**config.mk**
```make
export PLATFORM = asap7
export DESIGN_NAME = tap_scan_engine
export DESIGN_NICKNAME = d
export VERILOG_FILES = /design/src/rtl/tap_scan_pkg.sv /design/src/rtl/tap_fsm.sv /design/src/rtl/tap_scan_engine.sv
export SDC_FILE = /design/constraint.sdc
export NUM_CORES = 1
export LEC_CHECK = 0
export ABC_AREA = 1
export ABC_CLOCK_PERIOD_IN_PS = 583
export BUFFER_PORTS_ARGS = -buffer_cell BUFx2_ASAP7_75t_R
export CORE_MARGIN = 0.75
export CORE_UTILIZATION = 40
export CORNER = BC
export DETAILED_ROUTE_END_ITERATION = 10
export GPL_TIMING_DRIVEN = 0
export SLEW_MARGIN = 20
export SYNTH_ARGS = -nofsm -noshare
export SYNTH_HDL_FRONTEND = slang
export SYNTH_HIERARCHICAL = 1
export SYNTH_MINIMUM_KEEP_SIZE = 0
export SYNTH_SLANG_ARGS = --single-unit
```
**constraint.sdc**
```tcl
# times in ps, capacitances in fF
create_clock -name clk -period 583 [get_ports clk]
set_clock_uncertainty 15 [all_clocks]
set_input_delay 29.15 -clock clk [delete_from_list [all_inputs] [get_ports clk]]
set_output_delay 29.15 -clock clk [all_outputs]
set_load 1 [all_outputs]
```
**src/rtl/tap_scan_pkg.sv**
```systemverilog
// Shared definitions for the test-access engine: TAP state encodings
// and the opcode and capture constants derived from the IR width.
package tap_scan_pkg;

  // Encoding matches the IEEE 1149.1 reference state assignment.
  typedef enum logic [3:0] {
    EXIT2_DR         = 4'h0,
    EXIT1_DR         = 4'h1,
    SHIFT_DR         = 4'h2,
    PAUSE_DR         = 4'h3,
    SELECT_IR        = 4'h4,
    UPDATE_DR        = 4'h5,
    CAPTURE_DR       = 4'h6,
    SELECT_DR        = 4'h7,
    EXIT2_IR         = 4'h8,
    EXIT1_IR         = 4'h9,
    SHIFT_IR         = 4'hA,
    PAUSE_IR         = 4'hB,
    RUN_TEST_IDLE    = 4'hC,
    UPDATE_IR        = 4'hD,
    CAPTURE_IR       = 4'hE,
    TEST_LOGIC_RESET = 4'hF
  } tap_state_e;

  localparam logic [1:0] IR_CAPTURE = 2'b01;

  function automatic int unsigned idcode_op(input int unsigned ir_width);
    return (32'd1 << ir_width) - 32'd2;
  endfunction

  function automatic int unsigned bypass_op(input int unsigned ir_width);
    return (32'd1 << ir_width) - 32'd1;
  endfunction

endpackage

```
**src/rtl/tap_fsm.sv**
```systemverilog
// 16-state TAP controller stepped by tms on every TCK rising edge, with
// one-hot decodes telling the datapath what the coming edge does.
module tap_fsm
  import tap_scan_pkg::*;
(
  input  logic       clk,
  input  logic       reset,
  input  logic       tms,
  output tap_state_e state,
  output logic       tlr,
  output logic       capture_ir,
  output logic       shift_ir,
  output logic       update_ir,
  output logic       capture_dr,
  output logic       shift_dr,
  output logic       update_dr
);

  tap_state_e r_state;

  always_ff @(posedge clk) begin
    if (reset) begin
      r_state <= TEST_LOGIC_RESET;
    end else begin
      case (r_state)
        TEST_LOGIC_RESET: r_state <= tms ? TEST_LOGIC_RESET : RUN_TEST_IDLE;
        RUN_TEST_IDLE:    r_state <= tms ? SELECT_DR : RUN_TEST_IDLE;
        SELECT_DR:        r_state <= tms ? SELECT_IR : CAPTURE_DR;
        CAPTURE_DR:       r_state <= tms ? EXIT1_DR : SHIFT_DR;
        SHIFT_DR:         r_state <= tms ? EXIT1_DR : SHIFT_DR;
        EXIT1_DR:         r_state <= tms ? UPDATE_DR : PAUSE_DR;
        PAUSE_DR:         r_state <= tms ? EXIT2_DR : PAUSE_DR;
        EXIT2_DR:         r_state <= tms ? UPDATE_DR : SHIFT_DR;
        UPDATE_DR:        r_state <= tms ? SELECT_DR : RUN_TEST_IDLE;
        SELECT_IR:        r_state <= tms ? TEST_LOGIC_RESET : CAPTURE_IR;
        CAPTURE_IR:       r_state <= tms ? EXIT1_IR : SHIFT_IR;
        SHIFT_IR:         r_state <= tms ? EXIT1_IR : SHIFT_IR;
        EXIT1_IR:         r_state <= tms ? UPDATE_IR : PAUSE_IR;
        PAUSE_IR:         r_state <= tms ? EXIT2_IR : PAUSE_IR;
        EXIT2_IR:         r_state <= tms ? UPDATE_IR : SHIFT_IR;
        UPDATE_IR:        r_state <= tms ? SELECT_DR : RUN_TEST_IDLE;
        default:          r_state <= TEST_LOGIC_RESET;
      endcase
    end
  end

  assign state      = r_state;
  assign tlr        = (r_state == TEST_LOGIC_RESET);
  assign capture_ir = (r_state == CAPTURE_IR);
  assign shift_ir   = (r_state == SHIFT_IR);
  assign update_ir  = (r_state == UPDATE_IR);
  assign capture_dr = (r_state == CAPTURE_DR);
  assign shift_dr   = (r_state == SHIFT_DR);
  assign update_dr  = (r_state == UPDATE_DR);

endmodule

```
**src/rtl/tap_scan_engine.sv**
```systemverilog
// Instruction-selected scan engine: IR with shadow, user chains with
// capture/update shadows, bypass and IDCODE, all clocked directly by TCK.
module tap_scan_engine
  import tap_scan_pkg::*;
#(
  parameter int          IR_WIDTH    = 4,
  parameter int          NUM_CHAINS  = 2,
  parameter int          CHAIN_WIDTH = 8,
  parameter logic [31:0] IDCODE_VAL  = 32'h1000_0001
) (
  input  logic                              clk,
  input  logic                              reset,
  input  logic                              tms,
  input  logic                              tdi,
  output logic                              tdo,
  output logic                              tdo_en,
  input  logic [NUM_CHAINS*CHAIN_WIDTH-1:0] capture_data,
  output logic [NUM_CHAINS*CHAIN_WIDTH-1:0] update_data,
  output logic [NUM_CHAINS-1:0]             update_strobe,
  output logic [IR_WIDTH-1:0]               instruction,
  output logic [3:0]                        tap_state
);

  localparam logic [IR_WIDTH-1:0] IDCODE_OP = IR_WIDTH'(idcode_op(IR_WIDTH));
  localparam logic [IR_WIDTH-1:0] BYPASS_OP = IR_WIDTH'(bypass_op(IR_WIDTH));

  tap_state_e w_state;
  logic w_tlr, w_capture_ir, w_shift_ir, w_update_ir;
  logic w_capture_dr, w_shift_dr, w_update_dr;
  logic [NUM_CHAINS-1:0] w_sel_chain;
  logic [NUM_CHAINS-1:0] w_chain_msb;
  logic w_sel_idcode, w_sel_bypass;

  logic [IR_WIDTH-1:0] r_ir;
  logic [IR_WIDTH-1:0] r_instruction;
  logic [31:0]         r_idcode;
  logic                r_bypass;

  tap_fsm u_fsm (
    .clk        (clk),
    .reset      (reset),
    .tms        (tms),
    .state      (w_state),
    .tlr        (w_tlr),
    .capture_ir (w_capture_ir),
    .shift_ir   (w_shift_ir),
    .update_ir  (w_update_ir),
    .capture_dr (w_capture_dr),
    .shift_dr   (w_shift_dr),
    .update_dr  (w_update_dr)
  );

  // Anything that is neither a chain index nor IDCODE falls back to bypass.
  assign w_sel_idcode = (r_instruction == IDCODE_OP);
  assign w_sel_bypass = (r_instruction == BYPASS_OP) | ~(|w_sel_chain | w_sel_idcode);

  always_ff @(posedge clk) begin
    if (reset) begin
      r_ir          <= '0;
      r_instruction <= IDCODE_OP;
      r_idcode      <= '0;
      r_bypass      <= 1'b0;
    end else begin
      if (w_capture_ir)    r_ir <= IR_WIDTH'(IR_CAPTURE);
      else if (w_shift_ir) r_ir <= {r_ir[IR_WIDTH-2:0], tdi};

      if (w_tlr)            r_instruction <= IDCODE_OP;
      else if (w_update_ir) r_instruction <= r_ir;

      if (w_sel_idcode) begin
        if (w_capture_dr)    r_idcode <= IDCODE_VAL;
        else if (w_shift_dr) r_idcode <= {r_idcode[30:0], tdi};
      end

      if (w_sel_bypass) begin
        if (w_capture_dr)    r_bypass <= 1'b0;
        else if (w_shift_dr) r_bypass <= tdi;
      end
    end
  end

  genvar gi;
  generate
    for (gi = 0; gi < NUM_CHAINS; gi++) begin : g_chain
      logic [CHAIN_WIDTH-1:0] r_shift;
      logic [CHAIN_WIDTH-1:0] r_shadow;
      logic                   r_strobe;

      assign w_sel_chain[gi] = (r_instruction == IR_WIDTH'(gi));

      always_ff @(posedge clk) begin
        if (reset) begin
          r_shift  <= '0;
          r_shadow <= '0;
          r_strobe <= 1'b0;
        end else begin
          r_strobe <= 1'b0;
          if (w_sel_chain[gi]) begin
            if (w_capture_dr)    r_shift <= capture_data[gi*CHAIN_WIDTH +: CHAIN_WIDTH];
            else if (w_shift_dr) r_shift <= (r_shift << 1) | CHAIN_WIDTH'(tdi);
            if (w_update_dr) begin
              r_shadow <= r_shift;
              r_strobe <= 1'b1;
            end
          end
        end
      end

      assign w_chain_msb[gi]                                = r_shift[CHAIN_WIDTH-1];
      assign update_data[gi*CHAIN_WIDTH +: CHAIN_WIDTH]     = r_shadow;
      assign update_strobe[gi]                              = r_strobe;
    end
  endgenerate

  always_comb begin
    tdo = 1'b0;
    if (w_shift_ir) begin
      tdo = r_ir[IR_WIDTH-1];
    end else if (w_shift_dr) begin
      if (w_sel_idcode)      tdo = r_idcode[31];
      else if (w_sel_bypass) tdo = r_bypass;
      else                   tdo = |(w_chain_msb & w_sel_chain);
    end
  end

  assign tdo_en      = w_shift_ir | w_shift_dr;
  assign instruction = r_instruction;
  assign tap_state   = w_state;

endmodule
```
After elaboration in Yosys (flattened, before gate mapping). Index checks and enable logic that the tools add are counted.

Bits in registers: 79.

Mux-type cells: 28. Eq/ne operators: 18. Reductions and logical operators: 19. Bitwise logic cells: 9.

Operators with widths (number): $mux 32 (2); $pmux 4 s12 (1); $eq 4x4->1 const B (10); $mux 8 (4); $eq 4x3->1 const B (4); $or 8x1->8 (2); $reduce_or 2->1 (8); $mux 2 (6); $mux 3 (4); $reduce_and 2->1 (6); $mux 1 (10); $eq 4x1->1 const B (2); $eq 4x2->1 const B (2); $logic_not 4->1 (2); $mux 4 (1); $reduce_bool 2->1 (2); $not 1->1 (3); $or 1x1->1 (3); $reduce_or 3->1 (1); $and 2x2->2 (1).

Depth between registers and ports, before layout. Gate-level depths: netlist (run 1).

Depth in word-level cells: 9. Depth in mapped cells: 12. Depth with buffers taken out: 9.

Hierarchy. The synthesis (run 1) kept the hierarchy.

By module, submodules not included: tap_scan_engine (times used 1, area an instance 53.144 µm², sequential area each 21.870 µm², cells an instance 397); tap_fsm (times used 1, area an instance 5.511 µm², sequential area each 1.166 µm², cells an instance 48).

Worst setup path after synthesis (run 1). OpenSTA, ideal clock, no wires.

Kind: reg2reg. Start: register u_fsm.r_state[1] (netlist: u_fsm/state[1]). End: register r_idcode[22]. Arrival: 226.0 ps. Stages on the path, launching flop included: 11. Path slack: 326.8 ps. Library setup time: 15.2 ps. Data required time: 552.8 ps. Period minus slack after synthesis: 256.2 ps. Cell sequence: DFFHQNx1 > INVx2 > NAND2x1 > INVx1 > AND3x1 > BUFx6f > NOR2x2 > BUFx6f > BUFx2 > OAI21x1 > AND3x2.

Word-level cells in the longest chain between the ends: 3.

Ends and longest elaborated chain: from (decl) (line tap_fsm.sv:19) `tap_state_e r_state;`; from (signal assigned) (line tap_fsm.sv:26) `TEST_LOGIC_RESET: r_state <= tms ? TEST_LOGIC_RESET : RUN_TEST_IDLE;`; from (signal assigned) (line tap_fsm.sv:27) `RUN_TEST_IDLE: r_state <= tms ? SELECT_DR : RUN_TEST_IDLE;`; from (signal assigned) (line tap_fsm.sv:28) `SELECT_DR: r_state <= tms ? SELECT_IR : CAPTURE_DR;`; $eq 4x3->1 * (line tap_fsm.sv:52) `assign capture_dr = (r_state == CAPTURE_DR);`; named net w_capture_dr (line tap_scan_engine.sv:29) `logic w_capture_dr, w_shift_dr, w_update_dr;`; $reduce_bool 2->1 (no line); $reduce_and 2->1 (no line); to (signal assigned) (line tap_scan_engine.sv:72) `else if (w_shift_dr) r_idcode <= {r_idcode[30:0], tdi};`; to (decl) (line tap_scan_engine.sv:36) `logic [31:0] r_idcode;`.

The timed path passes the listed nets; every way through them passes the cells marked *. A chain may end at the register's enable or synchronous reset.

Worst setup path in the final report (run 1).
Start: register u_fsm.r_state[1] (netlist: u_fsm/state[1]). End: output tdo.

RTL lines: $eq 4x4->1 (line tap_fsm.sv:50) `assign shift_ir = (r_state == SHIFT_IR);`; named net w_shift_ir (line tap_scan_engine.sv:28) `logic w_tlr, w_capture_ir, w_shift_ir, w_update_ir;`; $mux 1 (line tap_scan_engine.sv:117) `if (w_shift_ir) begin`; to (decl) (line tap_scan_engine.sv:15) `output logic tdo,`.

The timed path passes the listed nets, and every way through them passes these cells.

==> metrics.md, run 1 <==
| Metric | Value |
|---|---|
| Hold Path Depth | `5` |
| Crit path from | `u_fsm/state[1]$_SDFF_PP1_` |
| Routability Congestion | `0.544` |
| Wire length of the first global-routing pass | `1740 µm` |
| Worst min-delay path category | `primary input to flop` |
| Final count of pins violating max slew | `0` |
| Post-DRT Antenna Nets | `0` |
| Cell area power density | `8990 nW/µm²` |
| YS warnings | `33` |
| Library cell contributing the largest single delay on the critical path | `DFFHQNx1` |
| Starting utilization of the core area | `0.408` |
| P_leak | `46.9 nW` |
| Most used standard cell by instance count after synthesis | `DFFHQNx1` |
| Longest Clk Path Bufs | `2` |
| Area growth from synthesis to layout | `16.8%` |
| Number of diodes | `0` |
| Horizontal die dimension | `13.6 µm` |
| Unrepaired setup endpoints after global routing | `no` |
| Setup fix buffers added after clock tree synthesis | `0` |
| Number of max-cap violations | `0` |
| Cell Area, Synth | `~59 µm²` |
| Flop2flop setup slack | `309 ps` |
| PortBufs | `46` |
| Clock transition at the registers of the reported paths | `19 ps` |
| Startpoint class of the critical path | `flop` |
| Floorplan die height | `13.6 µm` |
| Portion of the clock cycle consumed by the worst path in the final layout | `0.481` |
| Avg Inst Size Synth | `between 0.1 and 0.15 µm²` |
| Required arrival time at the worst endpoint | `539 ps` |
| Count of state elements after synthesis | `79` |
| DR vias | `3,802` |
| Synth top area share | `0.393` |
| Total routed wirelength | `1020 µm` |
| Slew headroom | `0.814` |
| Detailed router's first-iteration violation count | `42` |
| Number of global-route vias before repair | `3,876` |
| Wl on M2 | `450 µm` |
| Detailed-router iteration count before antenna repair | `3` |
| Num ports | `48` |
| Post-layout nets | `544` |
| Avg Vias per Cell | `6.16` |
| Crit-path cells | `INVx2 > NAND2x1 > INVx1 > AND3x1 > BUFx2 > NOR2x1 > OAI21x1 > NAND2x1 > BUFx2` |
| CTS tree | `built` |
| Number of hold violations in the final report | `0` |
| Timing-limited maximum frequency | `3570 MHz` |
| Cell variety after synth | `30` |
| Ranking of synthesized cells by area | `DFFHQNx1 39%, OAI21x1 13%, OA21x2 10%, AOI21x1 7.6%, AND3x2 4.5%` |
| Commonest cells in the netlist | `79 x DFFHQNx1, 63 x OAI21x1, 58 x OA21x2` |
| Hold EP | `u_fsm/state[0]$_SDFF_PP1_` |
| Share of layout cells above drive strength 1 | `0.431` |
| Cell at the root of the clock tree | `BUFx4` |
| Worst reg2reg path startpoint | `u_fsm/state[1]$_SDFF_PP1_` |
| Count of mapped cells out of synthesis | `between 400 and 500` |
| Sequential cell area fraction in the yosys report | `0.393` |
| Run status | `finished, final reports clean` |
| Net count after synthesis | `465` |
| Total clock buffers created by CTS | `9` |
| Post-synthesis cell type with the largest combined area | `DFFHQNx1` |
| Die Area | `185 µm²` |
| Period minus WS final | `280 ps` |
| Number of setup violations in the final report | `0` |
| Maximum number of pins on one net before global-route repair | `14` |
| Worst Setup Slack post-DPL | `309 ps` |
| Final setup margin | `303 ps` |
| WHS | `4.06 ps` |
| GR Util All Layers | `0.0749` |
| Worst reg2reg path endpoint | `r_idcode[17]$_SDFFE_PP0P_` |
| Routed len/inst | `1.66 µm` |
| Peak supply drop | `2000 µV` |
| Peak per-stage delay on the critical path | `59 ps` |
| Min-Delay Startpoint | `tms` |
| CP Max Fanout | `9` |
| Total M4 wirelength after detailed routing | `48 µm` |
| Proportion of synthesized flip-flops having asynchronous set or reset | `0` |
| Post-route DRC | `0` |
| Uppermost signal routing layer after detailed routing | `M5` |
| Data arrival at the endpoint of the critical path | `~240 ps` |
| Kind of critical path | `flop to output port` |
| Floorplan row count | `44` |
| Half-perimeter wire length after placement | `~750 µm` |
| Nature of the critical path endpoint | `output port` |
| Area of the placeable core | `between 100 and 150 µm²` |
| Transition time at the pin with the least slew margin | `slightly below 60 ps` |
| Worst reg-to-reg path cell count | `10` |
| Primary flip-flop cell chosen by synthesis mapping | `DFFHQNx1` |
| Length of routed M3 wiring | `496 µm` |
| Source-to-sink clock delay at the later pin of the worst-skew pair | `48 ps` |
| Global route total overflow | `0` |
| TritonCTS Sinks | `79` |
| Number of H-tree levels | `3` |
| Post-Route Setup TNS | `0 ps` |
-- cells by family (layout without fill, tap and decap cells) --
group                  Yosys count  count (layout)  share of synthesized area
buffers and inverters           94             178                      0.109
AOI/OAI and AO/OA              172             172                      0.324
and+or+nand+nor                100             100                      0.174
DFF                             79              79                      0.393
-- flip-flops by register name, summed over array words and instances (netlist names) --
signal            flops
g_chain.r_strobe      2
u_fsm/state           4
r_bypass              1
g_chain.r_shift      16
r_idcode             32
g_chain.r_shadow     16
r_ir                  4
instruction           4
-- where the power goes --
part	internal [W]	switching, W
logic	0.0000771	0.000116
clock network	0.000100	0.0000758
registers	0.000229	0.0000170
total	0.000407	0.000209
-- cell usage in the layout, fill, tap and decap left out, drive strengths merged --
cell type,instances
AND2,7
AND3,35
AO21,9
AO221,1
AOI21,38
BUF,116
DFFHQN,79
INV,62
NAND2,30
NAND3,6
NOR2,20
OA21,58
OA211,2
OAI21,63
OAI22,1
OR2,1
OR3,1
-- what timing repair did --
item                                   in CTS  in global routing
hold buffers                               19                  3
gates resized for setup                     0                  0
endpoints found under the hold margin      19                  3
-- layout make-up --
class                      count  area [µm²]
buffer                        34        3.57
inverter                      60        2.80
timing repair buffer          68        4.96
sequential                    79        23.0
clock inverter                 2       0.175
fill                         752        75.2
clock buffer                  14        2.17
tap                           88        2.57
multi-input combinational    272        29.2
-- per-stage QoR --
| stage | util | total power (W) | instance area (µm²) | instances |
|---|---|---|---|---|
| after floorplan | - | 0.000419 | 58.7 | 445 |
| after CTS | 0.475 | 0.000621 | 68.3 | 614 |
| after global routing | 0.477 | 0.000636 | 68.5 | 617 |
| final | 0.477 | 0.000616 | 68.5 | 617 |
| after global placement | 0.449 | 0.000445 | 64.6 | 579 |
| after detailed placement | 0.449 | 0.000446 | 64.6 | 579 |
-- layer usage --
| metal | GRT usage | vias to the layer above |
|---|---|---|
| M1 | - | 1620 |
| M2 | 0.163 | 2040 |
| M3 | 0.150 | 99 |
| M4 | 0.0327 | 43 |
| M5 | 0.0191 | 0 |
| M6 | 0 | 0 |
| M7 | 0 | - |
-- critical path, delay by kind of cell, from the launching register on --
family,cells,cell delay [ps]
compound gates,1,8
simple gates,4,51
flops,1,59
buf+inv,4,68
-- worst max-delay path by stage --
stage,end,depth (start not counted)
2_1_floorplan,r_idcode[22]$_SDFFE_PP0P_,10
3_3_place_gp,r_idcode[25]$_SDFFE_PP0P_,10
3_5_place_dp,r_idcode[16]$_SDFFE_PP0P_,10
4_1_cts,tdo,9
5_1_grt,tdo,9
6_report,tdo,9
Note: power is estimated with default switching activity, not from simulation.
==> run 2, diff against run 1 <==
--- a/config.mk
+++ b/config.mk
@@ -6,7 +6,7 @@
 export NUM_CORES = 1
 export LEC_CHECK = 0
 export ABC_AREA = 1
-export ABC_CLOCK_PERIOD_IN_PS = 583
+export ABC_CLOCK_PERIOD_IN_PS = 265
 export BUFFER_PORTS_ARGS = -buffer_cell BUFx2_ASAP7_75t_R
 export CORE_MARGIN = 0.75
 export CORE_UTILIZATION = 40
==> constraint.sdc (replaced) <==
# times in ps, capacitances in fF
create_clock -name clk -period 265 [get_ports clk]
set_clock_uncertainty 15 [all_clocks]
set_input_delay 13.25 -clock clk [delete_from_list [all_inputs] [get_ports clk]]
set_output_delay 13.25 -clock clk [all_outputs]
set_load 1 [all_outputs]
==> run 2 against run 1 <==
Sequential cell count unchanged. Register-to-register slack worse by 300 ps. Via count grew 2.7%. Die area did not move. Critical endpoint is now r_idcode[17]$_SDFFE_PP0P_. Largest cell class unchanged. Largest power group unchanged.
==> metrics.md, run 2 (synthesis results as in run 1) <==
| Metric | Value |
|---|---|
| DR vias | `3,904 (+2.7%)` |
| Timing-limited maximum frequency | `just under 4000 MHz` |
| Worst min-delay path category | `primary input to flop` |
| Worst reg-to-reg path cell count | `10 (unchanged)` |
| Starting utilization of the core area | `0.408 (unchanged)` |
| Num ports | `48 (unchanged)` |
| Run status | `finished, final reports clean` |
| Period minus WS final | `257 ps` |
| Number of H-tree levels | `3 (unchanged)` |
| Horizontal die dimension | `13.6 µm (unchanged)` |
| Post-route DRC | `0 (unchanged)` |
| Flop2flop setup slack | `8 ps (-301 ps)` |
| Floorplan row count | `44 (unchanged)` |
| Detailed-router iteration count before antenna repair | `2 (-1)` |
| PortBufs | `46 (unchanged)` |
| Hold Path Depth | `5 (unchanged)` |
| Startpoint class of the critical path | `flop` |
| Post-layout nets | `567 (+4.2%)` |
| GR Util All Layers | `0.0763 (+0.00140)` |
| Transition time at the pin with the least slew margin | `60.3 ps (+0.773 ps)` |
| CP Max Fanout | `10 (+1)` |
| Clock transition at the registers of the reported paths | `19 ps (about the same)` |
| Unrepaired setup endpoints after global routing | `no` |
| Number of hold violations in the final report | `0 (unchanged)` |
| Global route total overflow | `0 (unchanged)` |
| Post-Route Setup TNS | `0 ps (unchanged)` |
| GR Layer Usage M3 | `0.155 (+0.00545)` |
| Nature of the critical path endpoint | `flop` |
| Routed len/inst | `1.62 µm (-2.6%)` |
| Final standard cell utilization of the core | `0.489 (+0.0119)` |
| Floorplan die height | `13.6 µm (unchanged)` |
| Maximum number of pins on one net before global-route repair | `14 (unchanged)` |
| Half-perimeter wire length after placement | `750 µm (unchanged)` |
| Area growth from synthesis to layout | `19.7%` |
| Final Instance Area | `70.2 µm² (+2.5%)` |
| Area of the placeable core | `144 µm² (unchanged)` |
| Number of diodes | `0 (unchanged)` |
| Longest Clk Path Bufs | `2 (unchanged)` |
| Peak supply drop | `4440 µV (+120%)` |
| Number of global-route vias before repair | `4,055 (+4.6%)` |
| Slew headroom | `0.812 (-0.00242)` |
| Total routed wirelength | `1040 µm (+1.1%)` |
| Detailed router's first-iteration violation count | `37 (-12%)` |
| Total clock buffers created by CTS | `9 (unchanged)` |
| Kind of critical path | `flop to flop` |
| Post-DRT Antenna Nets | `0 (unchanged)` |
| M4 usage | `0.0325 (-0.000220)` |
| Biggest register | `r_idcode` |
| Most frequent standard cell in the layout excluding fill and tap cells | `BUFx2` |
| Flip-flop count of the largest register, all copies and words added | `32 (unchanged)` |
| Routability Congestion | `0.544 (unchanged)` |
| Source-to-sink clock delay at the later pin of the worst-skew pair | `48 ps (about the same)` |
| Number of setup violations in the final report | `0 (unchanged)` |
| Data arrival at the endpoint of the critical path | `282 ps (+46 ps)` |
| P_leak | `48.0 nW (+2.3%)` |
| Placed inst area | `64.6 µm² (unchanged)` |
| Number of max-cap violations | `0 (unchanged)` |
| Cell at the root of the clock tree | `BUFx4` |
| Wire length of the first global-routing pass | `1790 µm (+2.5%)` |
| Required arrival time at the worst endpoint | `290 ps (-249 ps)` |
| CTS tree | `built` |
| Share of layout cells above drive strength 1 | `0.457 (+0.0255)` |
| Die Area | `185 µm² (unchanged)` |
| Biggest registers after layout | `r_idcode (32), g_chain.r_shadow (16), g_chain.r_shift (16)` |
| WHS | `2.72 ps (-1.34 ps)` |
| Avg Vias per Cell | `6.10 (-1.0%)` |
| M2 demand-to-capacity share in global routing | `0.165 (+0.00141)` |
| Cell area power density | `19,500 nW/µm² (+120%)` |
| Most frequent cells in the layout | `109 x BUFx2, 78 x DFFHQNx1, 63 x OAI21x1, 58 x OA21x2, 54 x INVx1` |
| TritonCTS Sinks | `79 (unchanged)` |
| Most utilized layer in the global route result | `M2` |
| Portion of the clock cycle consumed by the worst path in the final layout | `0.970` |
| Final count of pins violating max slew | `0 (unchanged)` |
## run 2: where the power goes
group / total [W] / switching (W) / leakage, nW / internal, W
combinational: 0.000446 / 0.000266 / 33.1 / 0.000180
clock: 0.000388 / 0.000167 / 2.04 / 0.000221
sequential: 0.000537 / 0.0000314 / 12.8 / 0.000506
## run 2: area by class of cell
class                   instances  area [µm²]
well taps                      88        2.57
plain buffers                  34        3.57
clock inverters                 2       0.175
fillers                       762        73.5
clock buffers                  14        2.17
flip-flops and latches         79        23.1
multi-input cells             272        29.2
repair buffers                 91        6.65
inverters                      60        2.80
## run 2: what timing repair did
item | in CTS | in global routing
hold buffers | 44 | 0
endpoints found under the setup margin | 26 | 0
endpoints found under the hold margin | 25 | 0
setup buffers | 1 | 0
resized for setup | 1 | 0
## run 2: final timing paths
path / startpoint / to
setup reg to reg: u_fsm/state[0]$_SDFF_PP1_ / r_idcode[17]$_SDFFE_PP0P_
setup / recovery: u_fsm/state[0]$_SDFF_PP1_ / r_idcode[17]$_SDFFE_PP0P_
hold reg to reg: r_bypass$_SDFFE_PP0P_ / r_bypass$_SDFFE_PP0P_
hold / removal: tdi / r_ir[0]$_SDFFE_PP0P_
## run 2: metrics by stage
stage | setup slack [ps] | cells | power, W
after floorplan | 8.79 | 445 | 0.000922
after global placement | -7.29 | 579 | 0.000978
after detailed placement | -8.82 | 579 | 0.000980
after CTS | 8.59 | 640 | 0.00138
after global routing | 0.707 | 640 | 0.00141
final | 7.99 | 640 | 0.00137
## run 2: worst max-delay path: stages (launching register included)
cell      delay, ps
DFFHQNx1         41
BUFx6f           17
NAND2x1           8
INVx1            14
AND3x1           22
BUFx6f           18
NOR2x2           16
BUFx6f           20
BUFx2            31
OAI21x1          16
AND3x2           21
## run 2: per-layer routing
layer / wire (µm) / share of wire / vias up
M1: - / - / 1666
M2: 445 / 0.43 / 2078
M3: 504 / 0.49 / 119
M4: 55 / 0.053 / 41
M5: 28 / 0.027 / 0
M6: 0 / 0 / 0
M7: 0 / 0 / -
==> run 3, diff against run 2 <==
--- a/config.mk
+++ b/config.mk
@@ -5,7 +5,7 @@
 export SDC_FILE = /design/constraint.sdc
 export NUM_CORES = 1
 export LEC_CHECK = 0
-export ABC_AREA = 1
+export ABC_AREA = 0
 export ABC_CLOCK_PERIOD_IN_PS = 265
 export BUFFER_PORTS_ARGS = -buffer_cell BUFx2_ASAP7_75t_R
 export CORE_MARGIN = 0.75
@@ -13,6 +13,7 @@
 export CORNER = BC
 export DETAILED_ROUTE_END_ITERATION = 10
 export GPL_TIMING_DRIVEN = 0
+export RECOVER_POWER = 50
 export SLEW_MARGIN = 20
 export SYNTH_ARGS = -nofsm -noshare
 export SYNTH_HDL_FRONTEND = slang
==> run 3 against run 2 <==
Clock power grew 5%. Worst setup slack gained 3.1 ps. Wire length shrank 1.1%. Register-to-register slack gained 3 ps. Clock-buffer cell count grew 1. Core utilization shrank 0.20 points. Critical path depth shrank 2. Non-clock buffer count shrank 1. Die area shrank 5.6%. Combinational power shrank 72%. Synthesized cell count shrank 4.7%. Largest power group unchanged.
==> metrics.md, run 3 <==
| Metric | Value |
|---|---|
| Biggest register | `r_idcode` |
| Area of the placeable core | `135 µm² (-5.8%)` |
| Startpoint class of the critical path | `flop` |
| Biggest registers after layout | `r_idcode (32), g_chain.r_shadow (16), g_chain.r_shift (16)` |
| Detailed-router iteration count before antenna repair | `3 (+1)` |
| Commonest cells in the netlist | `79 x DFFHQNx1, 39 x INVx1, 39 x OA211x2, 39 x OR3x1` |
| Half-perimeter wire length after placement | `682 µm (-9.1%)` |
| Clock group share of total power | `0.410 (+0.127)` |
| Count of mapped cells out of synthesis | `424 (-4.7%)` |
| Sequential cell area fraction in the yosys report | `0.419 (+0.0264)` |
| WHS | `2.12 ps (-0.596 ps)` |
| CTS tree | `built` |
| Data arrival at the endpoint of the critical path | `275 ps (-7 ps)` |
| Routability Congestion | `0.534 (-1.8%)` |
| Cell Area, Synth | `55.0 µm² (-6.3%)` |
| Net switching power | `0.000236 W (-49%)` |
| Count of state elements after synthesis | `79 (unchanged)` |
| GR Util All Layers | `0.0746 (-0.00164)` |
| Ranking of synthesized cells by area | `DFFHQNx1 42%, OA211x2 8.3%, AOI21x1 6.4%, OR3x1 6.2%, AO21x1 5.3%` |
| Transition time at the pin with the least slew margin | `52.4 ps (-7.85 ps)` |
| Post-Route Setup TNS | `0 ps (unchanged)` |
| Area growth from synthesis to layout | `19.9%` |
| Period minus WS final | `254 ps (-3.11 ps)` |
| Number of global-route vias before repair | `3,711 (-8.5%)` |
| Most frequent cells in the layout | `113 x BUFx2, 79 x DFFHQNx1, 40 x INVx1, 39 x OR3x1, 39 x OA211x2` |
| Slew headroom | `0.836 (+0.0245)` |
| Post-route DRC | `0 (unchanged)` |
| Detailed router's first-iteration violation count | `106 (+190%)` |
| Source-to-sink clock delay at the later pin of the worst-skew pair | `48 ps (about the same)` |
| Clock transition at the registers of the reported paths | `19 ps (about the same)` |
| Flip-flop count of the largest register, all copies and words added | `32 (unchanged)` |
| Proportion of synthesized flip-flops having asynchronous set or reset | `0 (unchanged)` |
| DR vias | `3,890 (-0.36%)` |
| Wire length of the first global-routing pass | `1690 µm (-5.2%)` |
| Peak supply drop | `4270 µV (-3.9%)` |
| Post-layout nets | `541 (-4.6%)` |
| Post-synthesis cell type with the largest combined area | `DFFHQNx1` |
| Number of setup violations in the final report | `0 (unchanged)` |
| TritonCTS Sinks | `79 (unchanged)` |
| Portion of the clock cycle consumed by the worst path in the final layout | `0.958 (-0.0117)` |
| Primary flip-flop cell chosen by synthesis mapping | `DFFHQNx1` |
| Part of the power in registers | `0.464 (+0.072)` |
| Share of layout cells above drive strength 1 | `0.456 (about the same)` |
| Maximum number of pins on one net before global-route repair | `14 (unchanged)` |
| Required arrival time at the worst endpoint | `286 ps (-4 ps)` |
| Number of max-cap violations | `0 (unchanged)` |
| Switching Fraction | `0.237 (-0.101)` |
| Avg Vias per Cell | `6.36 (+4.2%)` |
| Routed len/inst | `1.67 µm (+3.5%)` |
| Timing-limited maximum frequency | `3940 MHz (+1.2%)` |
| Synth top area share | `0.419 (+0.0264)` |
| Unrepaired setup endpoints after global routing | `no` |
| Cell variety after synth | `34 (+13%)` |
| Total clock buffers created by CTS | `9 (unchanged)` |
| Post-DRT Antenna Nets | `0 (unchanged)` |
| Run status | `finished, final reports clean` |
| Power Internal | `0.000758 W (-16%)` |
| Crit-path cells | `BUFx2 > INVx6 > AND4x2 > NOR2x2 > OR5x2 > BUFx6f > OR3x1 > AOI21x1` |
| Longest Clk Path Bufs | `2 (unchanged)` |
| Worst min-delay path category | `primary input to flop` |
| Starting utilization of the core area | `0.406 (-0.00227)` |
| Number of H-tree levels | `3 (unchanged)` |
| Number of placed cells counting well taps | `557 (-3.8%)` |
| Global route total overflow | `0 (unchanged)` |
| Count of non-filler cells in the finished layout | `612 (-4.4%)` |
| Num ports | `48 (unchanged)` |
| Floorplan die height | `13.2 µm (-2.8%)` |
| Cell at the root of the clock tree | `BUFx4` |
| Total routed wirelength | `1020 µm (-1.1%)` |
| Horizontal die dimension | `13.2 µm (-2.8%)` |
| Avg Inst Size Synth | `0.130 µm² (-1.6%)` |
| Most frequent standard cell in the layout excluding fill and tap cells | `BUFx2` |
| Peak per-stage delay on the critical path | `50 ps (+9 ps)` |
| Combinational Power Share | `0.126 (-0.199)` |
| YS warnings | `33 (unchanged)` |
| Floorplan row count | `43 (-2.3%)` |
| Kind of critical path | `flop to flop` |
| Final count of pins violating max slew | `0 (unchanged)` |
| CP Max Fanout | `10 (unchanged)` |
| Number of hold violations in the final report | `0 (unchanged)` |
| Cell area power density | `15,100 nW/µm² (-23%)` |
| Die Area | `175 µm² (-5.6%)` |
| Most used standard cell by instance count after synthesis | `DFFHQNx1` |
| Number of diodes | `0 (unchanged)` |
| Quantity of gates resized following cts | `0 (-1)` |
| PortBufs | `47 (+2.2%)` |
| Library cell contributing the largest single delay on the critical path | `OR5x2` |
| Net count after synthesis | `444 (-4.5%)` |
| Nature of the critical path endpoint | `flop` |
| P_leak | `46.3 nW (-3.6%)` |
run 3: cell count changes after synthesis, sizes merged, moves of 6 or more:
cell / before / now
AND3: 35 / 8
AND4: 0 / 7
AO21: 9 / 33
AOI21: 38 / 30
INV: 60 / 45
NOR2: 20 / 14
OA21: 58 / 7
OA211: 2 / 39
OAI21: 63 / 1
OR2: 1 / 31
OR3: 1 / 40
run 3: repair_timing:
| item | CTS | global route |
|---|---|---|
| endpoints found under the hold margin | 27 | 0 |
| setup buffers | 0 | 4 |
| hold buffers | 36 | 0 |
| pin swaps | 0 | 1 |
| setup endpoints to repair | 1 | 1 |
run 3: path summary, 6_finish.rpt:
path | from | cells after the start | slack, ps | to
worst max-delay path | u_fsm/state[2]$_SDFF_PP1_ | 8 | 11 | r_idcode[9]$_SDFFE_PP0P_
worst min-delay path | tdi | 4 | 2 | r_idcode[0]$_SDFFE_PP0P_
worst max register to register | u_fsm/state[2]$_SDFF_PP1_ | 8 | 11 | r_idcode[9]$_SDFFE_PP0P_
worst min register to register | r_idcode[28]$_SDFFE_PP0P_ | 1 | 25 | r_idcode[28]$_SDFFE_PP0P_
run 3: worst max-delay path: cells and delay by family, from the launching register on:
kind | cells | cell delay, ps
AND/OR/NAND/NOR | 4 | 119
buffers and inverters | 3 | 57
AO/OA/AOI/OAI | 1 | 9
flip-flops | 1 | 37
run 3: metal layers:
layer	GRT usage	share of wire	wire (µm)	up-vias
M3	0.144	0.48	492	131
M7	0	0	0	-
M2	0.173	0.44	447	2103
M5	0.0288	0.025	26	0
M6	0	0	0	0
M1	-	-	-	1618
M4	0.0198	0.056	57	38
run 3: power groups by stage:
stage	Sequential [W]	Clock (W)	Combinational [W]
finish	0.000461	0.000407	0.000125
global route	0.000461	0.000426	0.000131
CTS	0.000462	0.000413	0.000127
detailed placement	0.000479	0	0.000114
global placement	0.000479	0	0.000114
floorplan	0.000479	0	0.0000922
run 3: logic make-up (layout without fill, tap and decap cells):
family                 Yosys count  count (layout)  share of synthesized area
flip-flops                      79              79                      0.419
AND/OR/NAND/NOR                147             147                      0.242
buffers and inverters           83             185                      0.109
AO/OA/AOI/OAI                  115             115                      0.230
run 3: through the flow:
step	instance area, µm²	worst slack [ps]	total power, W	utilization
after detailed placement	60.9	23.5	0.000593	0.450
after CTS	65.9	0.291	0.00100	0.487
final	65.9	11.1	0.000993	0.487
after floorplan	55.0	33.9	0.000571	-
after global placement	60.9	22.8	0.000593	0.450
after global routing	65.9	3.05	0.00102	0.487
run 3: cell type report:
cell class | instances | area [µm²]
plain buffers | 37 | 3.40
flip-flops and latches | 79 | 23.0
repair buffers | 87 | 6.37
fillers | 716 | 69.5
multi-input cells | 262 | 25.9
inverters | 45 | 2.23
well taps | 86 | 2.51
clock inverters | 1 | 0.117
clock buffers | 15 | 2.36
